<file path="config.mk">
export PLATFORM = ihp-sg13g2
export DESIGN_NAME = game_mailbox_ctrl
export DESIGN_NICKNAME = d
export VERILOG_FILES = /design/src/rtl/game_mbox_pkg.sv /design/src/rtl/mbox_fifo.sv /design/src/rtl/game_mailbox_ctrl.sv
export SDC_FILE = /design/constraint.sdc
export NUM_CORES = 1
export LEC_CHECK = 0
export BUFFER_PORTS_ARGS = -buffer_cell sg13g2_buf_2
export CORE_MARGIN = 20
export CORE_UTILIZATION = 45
export DETAILED_ROUTE_END_ITERATION = 8
export PLACE_DENSITY = 0.73
export SETUP_SLACK_MARGIN = 0.3
export SYNTH_ARGS = -nofsm -noshare
export SYNTH_HDL_FRONTEND = slang
export SYNTH_SLANG_ARGS = --single-unit
</file>
<file path="constraint.sdc">
create_clock -name clock -period 2.8 [get_ports clock]
set_clock_uncertainty 0.2 [all_clocks]
set_input_delay 0.56 -clock clock [delete_from_list [all_inputs] [get_ports clock]]
set_output_delay 0.56 -clock clock [all_outputs]
set_load 0.005 [all_outputs]
</file>
<file path="src/rtl/game_mbox_pkg.sv">
// Shared types and constants for the game/processor register-file mailbox.
package game_mbox_pkg;

   localparam int unsigned WORD_W = 32;

   localparam logic [4:0] MBOX_EVT_REG   = 5'd20;
   localparam logic [4:0] MBOX_REPLY_REG = 5'd21;
   localparam logic [4:0] MBOX_SHAPE_REG = 5'd25;
   localparam logic [4:0] MBOX_POINT_REG = 5'd26;

   typedef enum logic [1:0] {
      IDLE,
      INJECT,
      WAIT
   } mbox_state_e;

   // Writes to r0 are discarded by the register file, so such a cycle is free to steal.
   function automatic logic port_free(input logic we, input logic [4:0] wr_reg);
      return !we || (wr_reg == 5'd0);
   endfunction

endpackage

</file>
<file path="src/rtl/mbox_fifo.sv">
// Small synchronous event FIFO; full/empty are derived from registered pointers only.
module mbox_fifo #(
   parameter int unsigned DEPTH = 4,
   parameter int unsigned WIDTH = 32
) (
   input  logic             clock,
   input  logic             ctrl_reset,
   input  logic             push,
   input  logic [WIDTH-1:0] wdata,
   input  logic             pop,
   output logic [WIDTH-1:0] head,
   output logic             full,
   output logic             empty
);

   localparam int unsigned AW = $clog2(DEPTH);

   logic [WIDTH-1:0] mem [DEPTH];
   logic [AW:0]      wr_ptr_q, rd_ptr_q;
   logic             do_push, do_pop;

   assign do_push = push && !full;
   assign do_pop  = pop && !empty;

   assign empty = (wr_ptr_q == rd_ptr_q);
   assign full  = (wr_ptr_q[AW] != rd_ptr_q[AW]) && (wr_ptr_q[AW-1:0] == rd_ptr_q[AW-1:0]);
   assign head  = mem[rd_ptr_q[AW-1:0]];

   always_ff @(posedge clock or posedge ctrl_reset) begin
      if (ctrl_reset) begin
         wr_ptr_q <= '0;
         rd_ptr_q <= '0;
      end else begin
         if (do_push) wr_ptr_q <= wr_ptr_q + 1'b1;
         if (do_pop)  rd_ptr_q <= rd_ptr_q + 1'b1;
      end
   end

   always_ff @(posedge clock) begin
      if (do_push) mem[wr_ptr_q[AW-1:0]] <= wdata;
   end

endmodule

</file>
<file path="src/rtl/game_mailbox_ctrl.sv">
// Injects buffered game events into the event register and returns the processor's reply.
// Optional reply timeout enabled by defining GAME_MBOX_TIMEOUT_EN.
module game_mailbox_ctrl
   import game_mbox_pkg::*;
#(
   parameter logic [4:0]  EVT_REG     = MBOX_EVT_REG,
   parameter logic [4:0]  REPLY_REG   = MBOX_REPLY_REG,
   parameter int unsigned FIFO_DEPTH  = 4,
   parameter int unsigned TIMEOUT_CYC = 1024
) (
   input  logic              clock,
   input  logic              ctrl_reset,
   input  logic              cpu_we,
   input  logic [4:0]        cpu_wr_reg,
   input  logic [WORD_W-1:0] cpu_wr_data,
   input  logic              ev_valid,
   input  logic [WORD_W-1:0] ev_data,
   output logic              ev_ready,
   output logic              rf_we,
   output logic [4:0]        rf_wr_reg,
   output logic [WORD_W-1:0] rf_wr_data,
   output logic              reply_valid,
   output logic [WORD_W-1:0] reply_data,
   output logic              timeout,
   output logic              busy
);

   if (FIFO_DEPTH < 2 || TIMEOUT_CYC < 2) begin : g_bad_cfg
      $error("game_mailbox_ctrl: FIFO_DEPTH and TIMEOUT_CYC must both be at least 2");
   end

   mbox_state_e       state_q, state_d;
   logic [WORD_W-1:0] fifo_head;
   logic              fifo_full, fifo_empty;
   logic              pop, grant, reply_hit, timeout_hit;
   logic              reply_valid_q;
   logic [WORD_W-1:0] reply_data_q;

   mbox_fifo #(
      .DEPTH (FIFO_DEPTH),
      .WIDTH (WORD_W)
   ) u_fifo (
      .clock      (clock),
      .ctrl_reset (ctrl_reset),
      .push       (ev_valid),
      .wdata      (ev_data),
      .pop        (pop),
      .head       (fifo_head),
      .full       (fifo_full),
      .empty      (fifo_empty)
   );

   assign ev_ready = !fifo_full;

`ifdef GAME_MBOX_TIMEOUT_EN
   localparam int unsigned CNT_W = $clog2(TIMEOUT_CYC);

   logic [CNT_W-1:0] cnt_q, cnt_d;
   logic             timeout_q;
   logic             cnt_last;

   assign cnt_last = (cnt_q == CNT_W'(TIMEOUT_CYC - 1));
   // Outside WAIT the counter sits at zero, which also clears it on entry.
   assign cnt_d    = (state_q == WAIT) ? cnt_q + CNT_W'(1) : '0;

   always_ff @(posedge clock or posedge ctrl_reset) begin
      if (ctrl_reset) begin
         cnt_q     <= '0;
         timeout_q <= 1'b0;
      end else begin
         cnt_q     <= cnt_d;
         timeout_q <= timeout_hit;
      end
   end

   assign timeout = timeout_q;
`else
   logic cnt_last;

   assign cnt_last = 1'b0;
   assign timeout  = 1'b0;
`endif

   always_comb begin
      state_d     = state_q;
      pop         = 1'b0;
      grant       = 1'b0;
      reply_hit   = 1'b0;
      timeout_hit = 1'b0;
      unique case (state_q)
         IDLE: begin
            if (!fifo_empty) state_d = INJECT;
         end
         INJECT: begin
            if (port_free(cpu_we, cpu_wr_reg)) begin
               grant   = 1'b1;
               pop     = 1'b1;
               state_d = WAIT;
            end
         end
         WAIT: begin
            // A reply on the terminal-count cycle takes precedence over the timeout.
            if (cpu_we && (cpu_wr_reg == REPLY_REG)) begin
               reply_hit = 1'b1;
               state_d   = IDLE;
            end else if (cnt_last) begin
               timeout_hit = 1'b1;
               state_d     = IDLE;
            end
         end
         default: state_d = IDLE;
      endcase
   end

   always_comb begin
      rf_we      = cpu_we;
      rf_wr_reg  = cpu_wr_reg;
      rf_wr_data = cpu_wr_data;
      if (grant) begin
         rf_we      = 1'b1;
         rf_wr_reg  = EVT_REG;
         rf_wr_data = fifo_head;
      end
   end

   always_ff @(posedge clock or posedge ctrl_reset) begin
      if (ctrl_reset) begin
         state_q       <= IDLE;
         reply_valid_q <= 1'b0;
         reply_data_q  <= '0;
      end else begin
         state_q       <= state_d;
         reply_valid_q <= reply_hit;
         if (reply_hit) reply_data_q <= cpu_wr_data;
      end
   end

   assign reply_valid = reply_valid_q;
   assign reply_data  = reply_data_q;
   assign busy        = (state_q != IDLE) || !fifo_empty;

endmodule

</file>
After elaboration in Yosys (flattened, before gate mapping):

Memories as Yosys holds them, arrays and structs flattened.
Cells that the tools add are included.

* flip-flop bits (word level): 41
* latch bits: 0
* bits in writable memories: 128
* bits in read-only memories: 0
* output and inout port bits: 74
* memories kept: 1

Memories
* u_fifo.mem: depth 4, bits a word 32, read ports 1, clocked after Yosys merged registers in 0, write ports 1, RTL line mbox_fifo.sv:18 `logic [WIDTH-1:0] mem [DEPTH];`

* add/sub/neg operators: 2
* multiply operators: 0
* divide/modulo/power cells: 0
* magnitude comparators: 0
* equal/unequal tests: 9
* shift operators: 0
* mux-type cells: 13
* bitwise operators: 0
* reductions and logical operators: 13

Operators by type and width (number)
* 32-bit two-way mux: 1
* 1-bit two-way mux: 7
* 3-bit by 1-bit adder with 3-bit output, second input constant: 2
* 2-bit two-way mux: 3
* 2-bit != test, second input constant: 3
* 2-bit one-hot mux with 3 select lines: 1
* 5-bit == test, second input constant: 1
* 5-bit logical NOT: 1
* 5-bit two-way mux: 1
* 1-bit logical AND: 4
* 3-bit == test: 1
* 1-bit logical NOT: 3
* 3-bit AND reduction: 1
* 2-bit by 1-bit == test with 1-bit output, second input constant: 1
* 2-bit == test: 1
* 2-bit == test, second input constant: 1
* 2-bit logical NOT: 1
* 1-bit logical OR: 2
* 2-bit nonzero test: 1
* 1-bit != test: 1

Depth between registers and ports, before layout:

Gate-level depths: netlist (run 1).

* word-level depth: 6
* gate-level depth with buffers: 9
* gate-level depth less buffers: 5

Hierarchy:

A second synthesis (run 1) with hierarchy kept.

* cell total of the unflattened synthesis: 484
* area, all modules: 14116.0 um^2

By module, submodules not included
* mbox_fifo: times used 1, cells an instance 349, area an instance 10855.6 um^2, seq. area each 6564.5 um^2
* game_mailbox_ctrl: times used 1, cells an instance 135, area an instance 3260.5 um^2, seq. area each 1714.6 um^2

Worst setup path after synthesis (run 1):

Ideal clock, no wire load.

* kind: input -> output
* start: in cpu_wr_reg[3]
* end: out rf_wr_data[10]
* arrival: 1399 ps
* slack: 641 ps
* stages: 7
* path through: or4_1 > o21ai_1 > buf_2 > nand2_1 > buf_2 > buf_2 > mux2_1

* cells in the longest elaborated chain, start to end: 5

RTL lines
* start, declared: RTL line game_mailbox_ctrl.sv:14 `input logic [4:0] cpu_wr_reg,`
* 5-bit logical NOT: RTL line game_mbox_pkg.sv:19 `return !we || (wr_reg == 5'd0);`
* 1-bit logical OR: RTL line game_mbox_pkg.sv:19
* 1-bit two-way mux: RTL line game_mailbox_ctrl.sv:95 `if (port_free(cpu_we, cpu_wr_reg)) begin`
* 1-bit two-way mux: RTL line game_mailbox_ctrl.sv:90 `unique case (state_q)`
* 32-bit two-way mux: RTL line game_mailbox_ctrl.sv:119 `if (grant) begin`
* end, declared: RTL line game_mailbox_ctrl.sv:21 `output logic [WORD_W-1:0] rf_wr_data,`

Every way passes these cells.

Final worst setup path (run 1):

* start: in cpu_wr_reg[3]
* end: out rf_wr_data[19]

The elaborated chain is that of the path after synthesis.

==> results.md, run 1 <==
- Status: finished, violations left
- Failing checks: max-fanout violations
- Crit path launch type: input pin
- Worst-Skew Late Latency: 0.38 ns
- Initial Util: 46.8%
- Row count: 45
- Number of max-cap violations: 0
- First-pass GRT wire length: 40700 um
- # H-tree levels: 5
- Total Power: between 10 and 15 mW
- Hold Crit Depth: 1
- CTS tree: done
- Cts hold-fix bufs: 0
- Hold path endpoint: state_q[0]
- Pre-Repair DR Iteration Count: 4
- Die Footprint: 46900 um^2
- Slew HR: ~68%
- Max Fclk: ~420 MHz
- Vias per inst: 5.78
- Vias: 4751
- Synthesis-to-finish area growth: 26.5%
- Initial antenna violation count: 0
- Post-synthesis cell area: 14000 um^2
- Clock Pin Slew Worst Setup and Hold Paths: 0.03 ns
- ANT cells: 0
- Final Cell Area: 17700 um^2
- Drt wl/cell: 32.4 um
- Final GP Congestion: 0.580
- Fillers: 1453
- Yosys warnings: 1
- Post-Synthesis Cells: 480
- Worst vdd ir: ~12000 uV
- Cell area after placement: 16100 um^2
- DRC Markers: 0
- Unique masters post-synth: 28
- Post-synthesis sequential element count: 169
- CTS Buf Count: 49
- Post-DP HPWL: around 21000 um
- Placed insts: 763
- Commonest non-fill, non-tap cell in the layout: mux2_1
- Number of well taps: 0
- Least-Margin Pin Slew: 0.804 ns
- Worst r2r src: u_fifo.wr_ptr_q[0]
- Pin count of the biggest net entering global routing: 17
- DIE WIDTH: 217 um
- Max-slew violations: 0
- Share of layout cells above drive strength 1: 25.8%
- WP data required: 2.04 ns
- Commonest non-fill, non-tap cells in the layout: mux2_1 (193), dfrbpq_1 (168), buf_2 (154), tiehi (128), buf_8 (34)
- Vias in the first global route: 5426
- RSZ-0062 raised after global routing: no
- CP Data Arrival Time: 1.64 ns
- Clk sink count: approximately 170
- Crit end category: primary output
- Leakage: 904 nW
- Tightest Hold Check Type: flip-flop to flip-flop
- IO buf count: roughly 150
- Max-fanout violation count: 1
- Final Hold Viols: 0
- CTS root buf: buf_8
- Fin crit share: approximately 86%
- Setup TNS: 0 ns
- Avg Inst Size Synth: 29.2 um^2
- Clock Path Buffers: 3
- GRT overflow: 0
- Gr usage total: between 7 and 8%
- R2R Path End: u_fifo.mem[1][23]
- WL final: ~27000 um
- Non-Filler Instances: 822
- Io pins: roughly 150
- Worst Path Class, Setup: input pin to primary output
- R2R setup slack: roughly 0.74 ns
- CORE AREA: 30000 um^2
- Starting DRT DRC Count: 222
- Setup violations, final: 0
- Die height: 217 um
- Nets@finish: 888
- Post-synthesis sequential area ratio: 59.1%
- Fin util: 59.2%
- Hold_sp: state_q[1]
- PwrDens: 577 nW/um^2
- Post-route ant nets: 0
- Fin crit period: 2.40 ns
- Worst r2r path cells: 5
- CP max FO: 8
==> critical path, stage by stage <==
cell,delay (ns)
buf_2,0.07
or4_1,0.22
o21ai_1,0.15
nand2_1,0.11
buf_4,0.14
buf_2,0.15
mux2_1,0.16
buf_2,0.08
==> what timing repair did <==
action                                  CTS  global route
gates resized for setup                   0            10
hold endpoints to repair                  0             0
pin swaps                                 1             0
endpoints found under the setup margin   24            29
setup buffers                             1             0
==> cells by family (layout without fill, tap and decap cells) <==
| kind of cell | count (synthesis) | in the layout | share of synthesized area, % |
|---|---|---|---|
| multiplexers | 225 | 225 | 33.7 |
| flip-flops | 169 | 169 | 59.1 |
| buffers and inverters | 40 | 255 | 3.75 |
| AND/OR/NAND/NOR | 34 | 34 | 2.50 |
| XOR/XNOR | 7 | 7 | 0.725 |
| AO/OA/AOI/OAI | 3 | 3 | 0.194 |
| other | 2 | 129 | 0.104 |
==> sequential cells by signal (all words and copies together), names as in the netlist <==
| register | flops |
|---|---|
| u_fifo.rd_ptr_q | 3 |
| reply_data | 32 |
| reply_valid | 1 |
| u_fifo.mem | 128 |
| u_fifo.wr_ptr_q | 3 |
| state_q | 2 |
==> how the worst max path moves through the flow <==
stage	cells after the start	startpoint	to	slack, ns
2_1_floorplan	7	cpu_wr_reg[3]	rf_wr_data[10]	0.64
3_3_place_gp	8	cpu_wr_reg[3]	rf_wr_data[21]	0.28
3_5_place_dp	8	cpu_wr_reg[3]	rf_wr_data[10]	0.20
4_1_cts	4	u_fifo.rd_ptr_q[0]	rf_wr_data[22]	0.32
5_1_grt	8	cpu_wr_reg[3]	rf_wr_data[22]	0.32
6_report	8	cpu_wr_reg[3]	rf_wr_data[19]	0.40
==> layout make-up <==
cell class	instances	area [um^2]	share of cell area (%)
sequential	169	8280	46.7
multi-input combinational	269	5200	29.3
timing repair buffer	193	1740	9.81
clock buffer	49	1500	8.48
tie	129	936	5.28
clock inverter	9	49.0	0.276
inverter	4	21.8	0.123
==> routing by layer <==
layer | up-vias | GRT usage (%) | routed length (um)
Metal1 | 2503 | - | -
Metal2 | 2207 | 19.4 | 15100
Metal3 | 39 | 11.9 | 11300
Metal4 | 2 | 0.0654 | 202
Metal5 | - | 0 | 6
==> cells in the mapped netlist <==
master	n	area, um^2
nand3b_1	2	25.4
and3_1	1	12.7
nand2b_1	5	45.4
nor4_2	1	21.8
mux2_1	193	3500
inv_1	4	21.8
or4_1	1	14.5
mux4_1	32	1220
nand3_1	2	18.1
nor3_1	3	27.2
tiehi	1	7.26
and4_1	2	29.0
tielo	1	7.26
o21ai_1	3	27.2
nor2_1	1	7.26
xnor2_1	5	72.6
or2_1	1	9.07
buf_2	14	127
dfrbpq_1	169	8280
nor2b_1	5	45.4
buf_4	3	43.5
nand4_1	4	43.5
nor4_1	1	10.9
buf_1	7	50.8
and2_1	2	18.1
buf_8	12	283
xor2_1	2	29.0
nand2_1	3	21.8
==> through the flow <==
stage               setup slack (ns)  hold WS [ns]
floorplan                      0.641        0.0602
global placement               0.275        0.0686
detailed placement             0.202        0.0718
CTS                            0.319        0.0780
global route                   0.322        0.0926
finish                         0.398        0.0785
==> where the power goes <==
part           total (mW)  internal (mW)  switching (mW)
combinational        2.60           1.65           0.949
clock                2.49           1.70           0.786
sequential           5.13           4.74           0.391
total                10.2           8.10            2.13
Note: power is estimated with default switching activity, not from simulation.
==> run 2, diff against run 1 <==
--- a/config.mk
+++ b/config.mk
@@ -10,6 +10,8 @@
 export CORE_UTILIZATION = 45
 export DETAILED_ROUTE_END_ITERATION = 8
 export PLACE_DENSITY = 0.73
+export RECOVER_POWER = 50
+export REMOVE_ABC_BUFFERS = 1
 export SETUP_SLACK_MARGIN = 0.3
 export SYNTH_ARGS = -nofsm -noshare
 export SYNTH_HDL_FRONTEND = slang
==> results.md, run 2 (synthesis gave the netlist of run 1 again) <==
- Status: finished, violations left
- Failing checks: max-fanout violations
- Io pins: 147
- Clock Pin Slew Worst Setup and Hold Paths: 0.03 ns
- Pre-Repair DR Iteration Count: 4
- Drt wl/cell: 32.6 um
- Fin crit period: 2.42 ns
- CTS root buf: buf_8
- Metal3 wire length: 11100 um
- Worst vdd ir: approximately 8300 uV
- Psw: between 2 and 2.5 mW
- Clock Path Buffers: 3
- Final GP Congestion: 0.542
- Number of max-cap violations: 0
- Share of layout cells above drive strength 1: 19.9%
- Vias in the first global route: 5426
- WL Metal4: 257 um
- Gr usage total: 7.65%
- Critical Path Start: cpu_wr_reg[3]
- Leakage: 908 nW
- Max-fanout violation count: 1
- WP data required: 2.04 ns
- CTS tree: done
- Clk pwr share: 24.4%
- Synthesis-to-finish area growth: 25.8%
- PwrDens: 578 nW/um^2
- RSZ-0062 raised after global routing: no
- Clk sink count: 169
- Crit path launch type: input pin
- Post-route ant nets: 0
- Final WS setup: 0.381 ns
- Hold_sp: state_q[1]
- CTS Buf Count: 49
- Worst r2r src: u_fifo.rd_ptr_q[0]
- DRT Metal2 WL: 15600 um
- Combinational share of power: 25.2%
- Fin crit share: 86.4%
- Post-DP HPWL: 20500 um
- IO buf count: 145
- Slew HR: 74.7%
- Die height: ~220 um
- Final Hold Viols: 0
- Initial antenna violation count: 0
- GRT overflow: 0
- Row count: between 40 and 50
- DRC Markers: 0
- Max Fclk: about 410 MHz
- Least-Margin Pin Slew: 0.635 ns
- Max reg flops: 128
- Pin count of the biggest net entering global routing: 17
- Worst-Skew Late Latency: 0.37 ns
- Int Power: 8.07 mW
- Worst Path Class, Setup: input pin to primary output
- Vias per inst: ~5.7
- Setup violations, final: 0
- CP max FO: 8
- Nets@finish: 894
- Initial Util: 46.8%
- DIE WIDTH: 217 um
- First-pass GRT wire length: 40700 um
- Sequential share of power: between 50% and 60%
- Max-slew violations: 0
- WL final: around 27000 um
- Die Footprint: 46900 um^2
- ANT cells: 0
- Setup TNS: 0 ns
- CORE AREA: about 30000 um^2
- CP Data Arrival Time: about 1.7 ns
- Pre-CTS setup slack: 0.369 ns
- Number of well taps: 0
- Vias: 4752
- Commonest non-fill, non-tap cells in the layout: mux2_1 (193), dfrbpq_1 (169), tiehi (128), buf_2 (115), buf_1 (83)
- Tightest Hold Check Type: flip-flop to flip-flop
- Crit end category: primary output
- Sw Share: 20.9%
- Fin util: about three fifths
- Commonest non-fill, non-tap cell in the layout: mux2_1
- Starting DRT DRC Count: around 170
- # H-tree levels: 5
-- run 2: changes by cell type in the layout (fill, tap and decap cells not counted), sizes merged --
cell | before | now
buf | 242 | 248
-- run 2: worst paths after layout --
| path | depth (start not counted) | slack, ns | endpoint |
|---|---|---|---|
| setup / recovery | 8 | 0.38 | rf_wr_data[19] |
| hold / removal | 1 | 0.09 | state_q[0] |
| setup reg to reg | 6 | 0.61 | u_fifo.mem[0][14] |
| hold reg to reg | 1 | 0.09 | state_q[0] |
| max in group asynchronous | 4 | 1.44 | reply_valid |
| min in group asynchronous | 2 | 0.35 | reply_data[17] |
-- run 2: cell type report --
type | instances | area, um^2
clock inverter | 9 | 49.0
fill | 1458 | 12300
timing repair buffer | 199 | 1660
inverter | 4 | 21.8
multi-input combinational | 269 | 5190
clock buffer | 49 | 1500
sequential | 169 | 8280
tie | 129 | 936
-- run 2: layer usage --
layer,part of all wire [%],GRT usage (%),up-vias
Metal1,-,-,2502
Metal2,58,19.8,2211
Metal3,41,11.6,39
Metal4,0.95,0.112,0
Metal5,0,0,-
-- run 2: what timing repair did --
| action | 4_1_cts | 5_1_grt |
|---|---|---|
| resized for setup | 0 | 2 |
| setup endpoints to repair | 0 | 4 |
| hold buffers | 0 | 0 |
| setup buffers | 0 | 0 |
-- run 2: power groups by stage --
stage / registers, mW / logic (mW) / clock network, mW
final: 5.14 / 2.56 / 2.49
after detailed placement: 5.18 / 2.59 / 0
after floorplan: 5.12 / 1.97 / 0
after global placement: 5.10 / 2.56 / 0
after CTS: 5.16 / 2.61 / 2.52
after global routing: 5.23 / 2.75 / 2.64
-- run 2: worst max-delay path, cell delays in order --
cell	delay [ns]
buf_1	0.08
or4_1	0.21
o21ai_1	0.12
nand2_1	0.06
buf_1	0.17
buf_2	0.20
mux2_1	0.16
buf_2	0.08
-- run 2: metrics by stage --
stage	instance area [um^2]	power [mW]	cells	hold slack, ns
after floorplan	14400	7.09	571	0.0602
after global placement	16200	7.66	770	0.0748
after detailed placement	16200	7.77	770	0.0718
after CTS	17700	10.3	828	0.0883
after global routing	17600	10.6	828	0.0972
final	17600	10.2	828	0.0896
==> run 3, diff against run 2 <==
--- a/config.mk
+++ b/config.mk
@@ -15,4 +15,5 @@
 export SETUP_SLACK_MARGIN = 0.3
 export SYNTH_ARGS = -nofsm -noshare
 export SYNTH_HDL_FRONTEND = slang
+export SYNTH_HIERARCHICAL = 1
 export SYNTH_SLANG_ARGS = --single-unit
==> results.md, run 3 <==
- WL final: roughly 27000 um
- Max-slew violations: 0
- Crit end category: primary output
- Number of max-cap violations: 0
- Non-Filler Instances: between 800 and 900
- Io pins: around 150
- Register area: 8280 um^2
- Hold_sp: u_fifo/mem[1][4]
- Slew HR: roughly three quarters
- Post-synthesis sequential area ratio: 58.7%
- Initial antenna violation count: 0
- Worst Hold Slack: ~0.12 ns
- Die height: around 220 um
- Nets@finish: 891
- Post-Synthesis Cells: 484
- Clock Path Buffers: 3
- Max reg flops: 128
- Gr usage total: 7.76%
- Starting DRT DRC Count: 123
- # H-tree levels: 5
- Hold Crit Depth: 1
- Multi-input logic area: 5230 um^2
- Vias per inst: approximately 5.7
- Worst r2r path cells: 7
- Yosys top cell by area: dfrbpq_1
- Row count: 46
- Tightest Hold Check Type: flip-flop to flip-flop
- Max-fanout violation count: 1
- Fin crit period: 2.40 ns
- Yosys warnings: 4
- Final Hold Viols: 0
- CTS Buf Count: 49
- IO buf count: between 100 and 150
- Fin crit share: roughly 86%
- Post-synthesis sequential element count: 169
- Worst-Skew Late Latency: 0.37 ns
- GRT overflow: 0
- Commonest non-fill, non-tap cells in the layout: mux2_1 (187), dfrbpq_1 (168), tiehi (128), buf_2 (117), buf_1 (65)
- Vias in the first global route: 5454
- Placed insts: 767
- Final GP Congestion: 0.588
- Status: finished, violations left
- Fillers: 1523
- Initial Util: 46.0%
- DRC Markers: 0
- Worst vdd ir: 8380 uV
- Area share of the largest cell type after synthesis: 58.7%
- DIE WIDTH: 217 um
- Commonest non-fill, non-tap cell in the layout: mux2_1
- CTS tree: done
- Pre-Repair DR Iteration Count: 4
- Post-synthesis cell area: 14100 um^2
- Worst r2r src: u_fifo/rd_ptr_q[1]
- Worst Path Class, Setup: flip-flop to primary output
- Leading cell type by number of instances after synthesis: mux2_1
- Post-DP HPWL: 20800 um
- CP Data Arrival Time: 1.64 ns
- Number of well taps: 0
- R2R setup slack: a little over 0.7 ns
- Failing checks: max-fanout violations
- Setup violations, final: 0
- CP max FO: 8
- Vias: 4685
- Leakage: 950 nW
- Pin count of the biggest net entering global routing: 17
- Clk sink count: 169
- Clock Pin Slew Worst Setup and Hold Paths: 0.02 ns
- Crit path launch type: flip-flop
- Final Cell Area: 17700 um^2
- Post-route ant nets: 0
- CORE AREA: between 30000 and 40000 um^2
- Drt wl/cell: 33.0 um
- Ys flop type: dfrbpq_1
- PwrDens: roughly 580 nW/um^2
- Unique masters post-synth: 29
- Share of layout cells above drive strength 1: a little over a fifth
- Fin util: 57.6%
- R2R Path End: u_fifo/mem[1][23]
- CTS root buf: buf_8
- First-pass GRT wire length: between 40000 and 50000 um
- ANT cells: 0
- Hold path endpoint: u_fifo/mem[1][4]
- Cell area after placement: around 16000 um^2
- Area contributors post-synth: dfrbpq_1 (59%), mux2_1 (24%), mux4_1 (8.6%), buf_8 (1.3%), buf_16 (0.96%)
- Synthesis-to-finish area growth: 25.4%
- Post-synth top cells: mux2_1 (187), dfrbpq_1 (169), mux4_1 (32)
- Cts hold-fix bufs: 0
- Avg Inst Size Synth: 29.2 um^2
- Least-Margin Pin Slew: 0.598 ns
- RSZ-0062 raised after global routing: no
- WP data required: 2.04 ns
- Max Fclk: 418 MHz
- Die Footprint: 47100 um^2
==> run 3: cell types whose count changed after synthesis, moves of 3 or more <==
| cell | before | now |
|---|---|---|
| mux2_1 | 193 | 187 |
| inv_1 | 4 | 9 |
| mux2_2 | 0 | 5 |
| buf_8 | 12 | 8 |
| nand3_1 | 2 | 6 |
| buf_1 | 7 | 4 |
| buf_16 | 0 | 3 |
| nand4_1 | 4 | 1 |
| xnor2_1 | 5 | 8 |
==> run 3: worst max-delay path, stage by stage (launching register included) <==
cell	delay (ns)
dfrbpq_1	0.21
nand2b_1	0.11
nor2_1	0.08
a21oi_1	0.30
buf_8	0.18
buf_4	0.13
mux2_1	0.18
buf_2	0.08
==> run 3: layer usage <==
layer   vias to the layer above  track usage [%]  wire length [um]
Metal1                     2485                -                 -
Metal2                     2167             18.5             14100
Metal3                       33             13.1             12800
Metal4                        0                0               278
Metal5                        -                0                 0
==> run 3: cell families (layout without fill, tap and decap cells) <==
| logic type | after synthesis | count (layout) | share of synthesized area (%) |
|---|---|---|---|
| and+or+nand+nor | 35 | 35 | 2.51 |
| xor gates and xnor gates | 10 | 10 | 1.03 |
| muxes | 224 | 224 | 33.4 |
| DFF | 169 | 169 | 58.7 |
| other | 2 | 129 | 0.103 |
| AOI/OAI and AO/OA | 3 | 3 | 0.193 |
| buffers and inverters | 41 | 255 | 4.14 |
==> run 3: area by class of cell <==
type / instances / share of cell area, %
tie: 129 / 5.29
timing repair buffer: 188 / 9.31
inverter: 9 / 0.277
clock inverter: 9 / 0.277
clock buffer: 49 / 8.50
multi-input combinational: 272 / 29.6
sequential: 169 / 46.8
==> run 3: worst max path at each step <==
stage	from	endpoint	depth (start not counted)
5_1_grt	state_q[1]	rf_wr_data[23]	7
3_3_place_gp	cpu_wr_reg[0]	rf_wr_data[27]	7
4_1_cts	state_q[1]	rf_wr_data[4]	6
3_5_place_dp	cpu_wr_reg[0]	rf_wr_data[4]	7
6_report	state_q[1]	rf_wr_data[17]	7
2_1_floorplan	u_fifo/rd_ptr_q[0]	u_fifo/mem[2][0]	3
==> run 3: timing repair <==
action                                  CTS  global route
resized for setup                         1             4
endpoints found under the hold margin     0             0
setup buffers                             0             0
endpoints found under the setup margin    8            20
==> run 3: through the flow <==
step                      worst slack (ns)  TNS (ns)  total power, mW
after global placement               0.429         0             7.66
after detailed placement             0.360         0             7.77
after global routing                 0.257         0             10.6
after floorplan                     -0.287     -9.59             7.04
after CTS                            0.305         0             10.3
final                                0.405         0             10.2
==> run 3: power breakdown <==
part	total (mW)	switching, mW	internal (mW)
clock	2.49	0.790	1.70
combinational	2.55	0.928	1.62
sequential	5.15	0.405	4.74
total	10.2	2.12	8.07
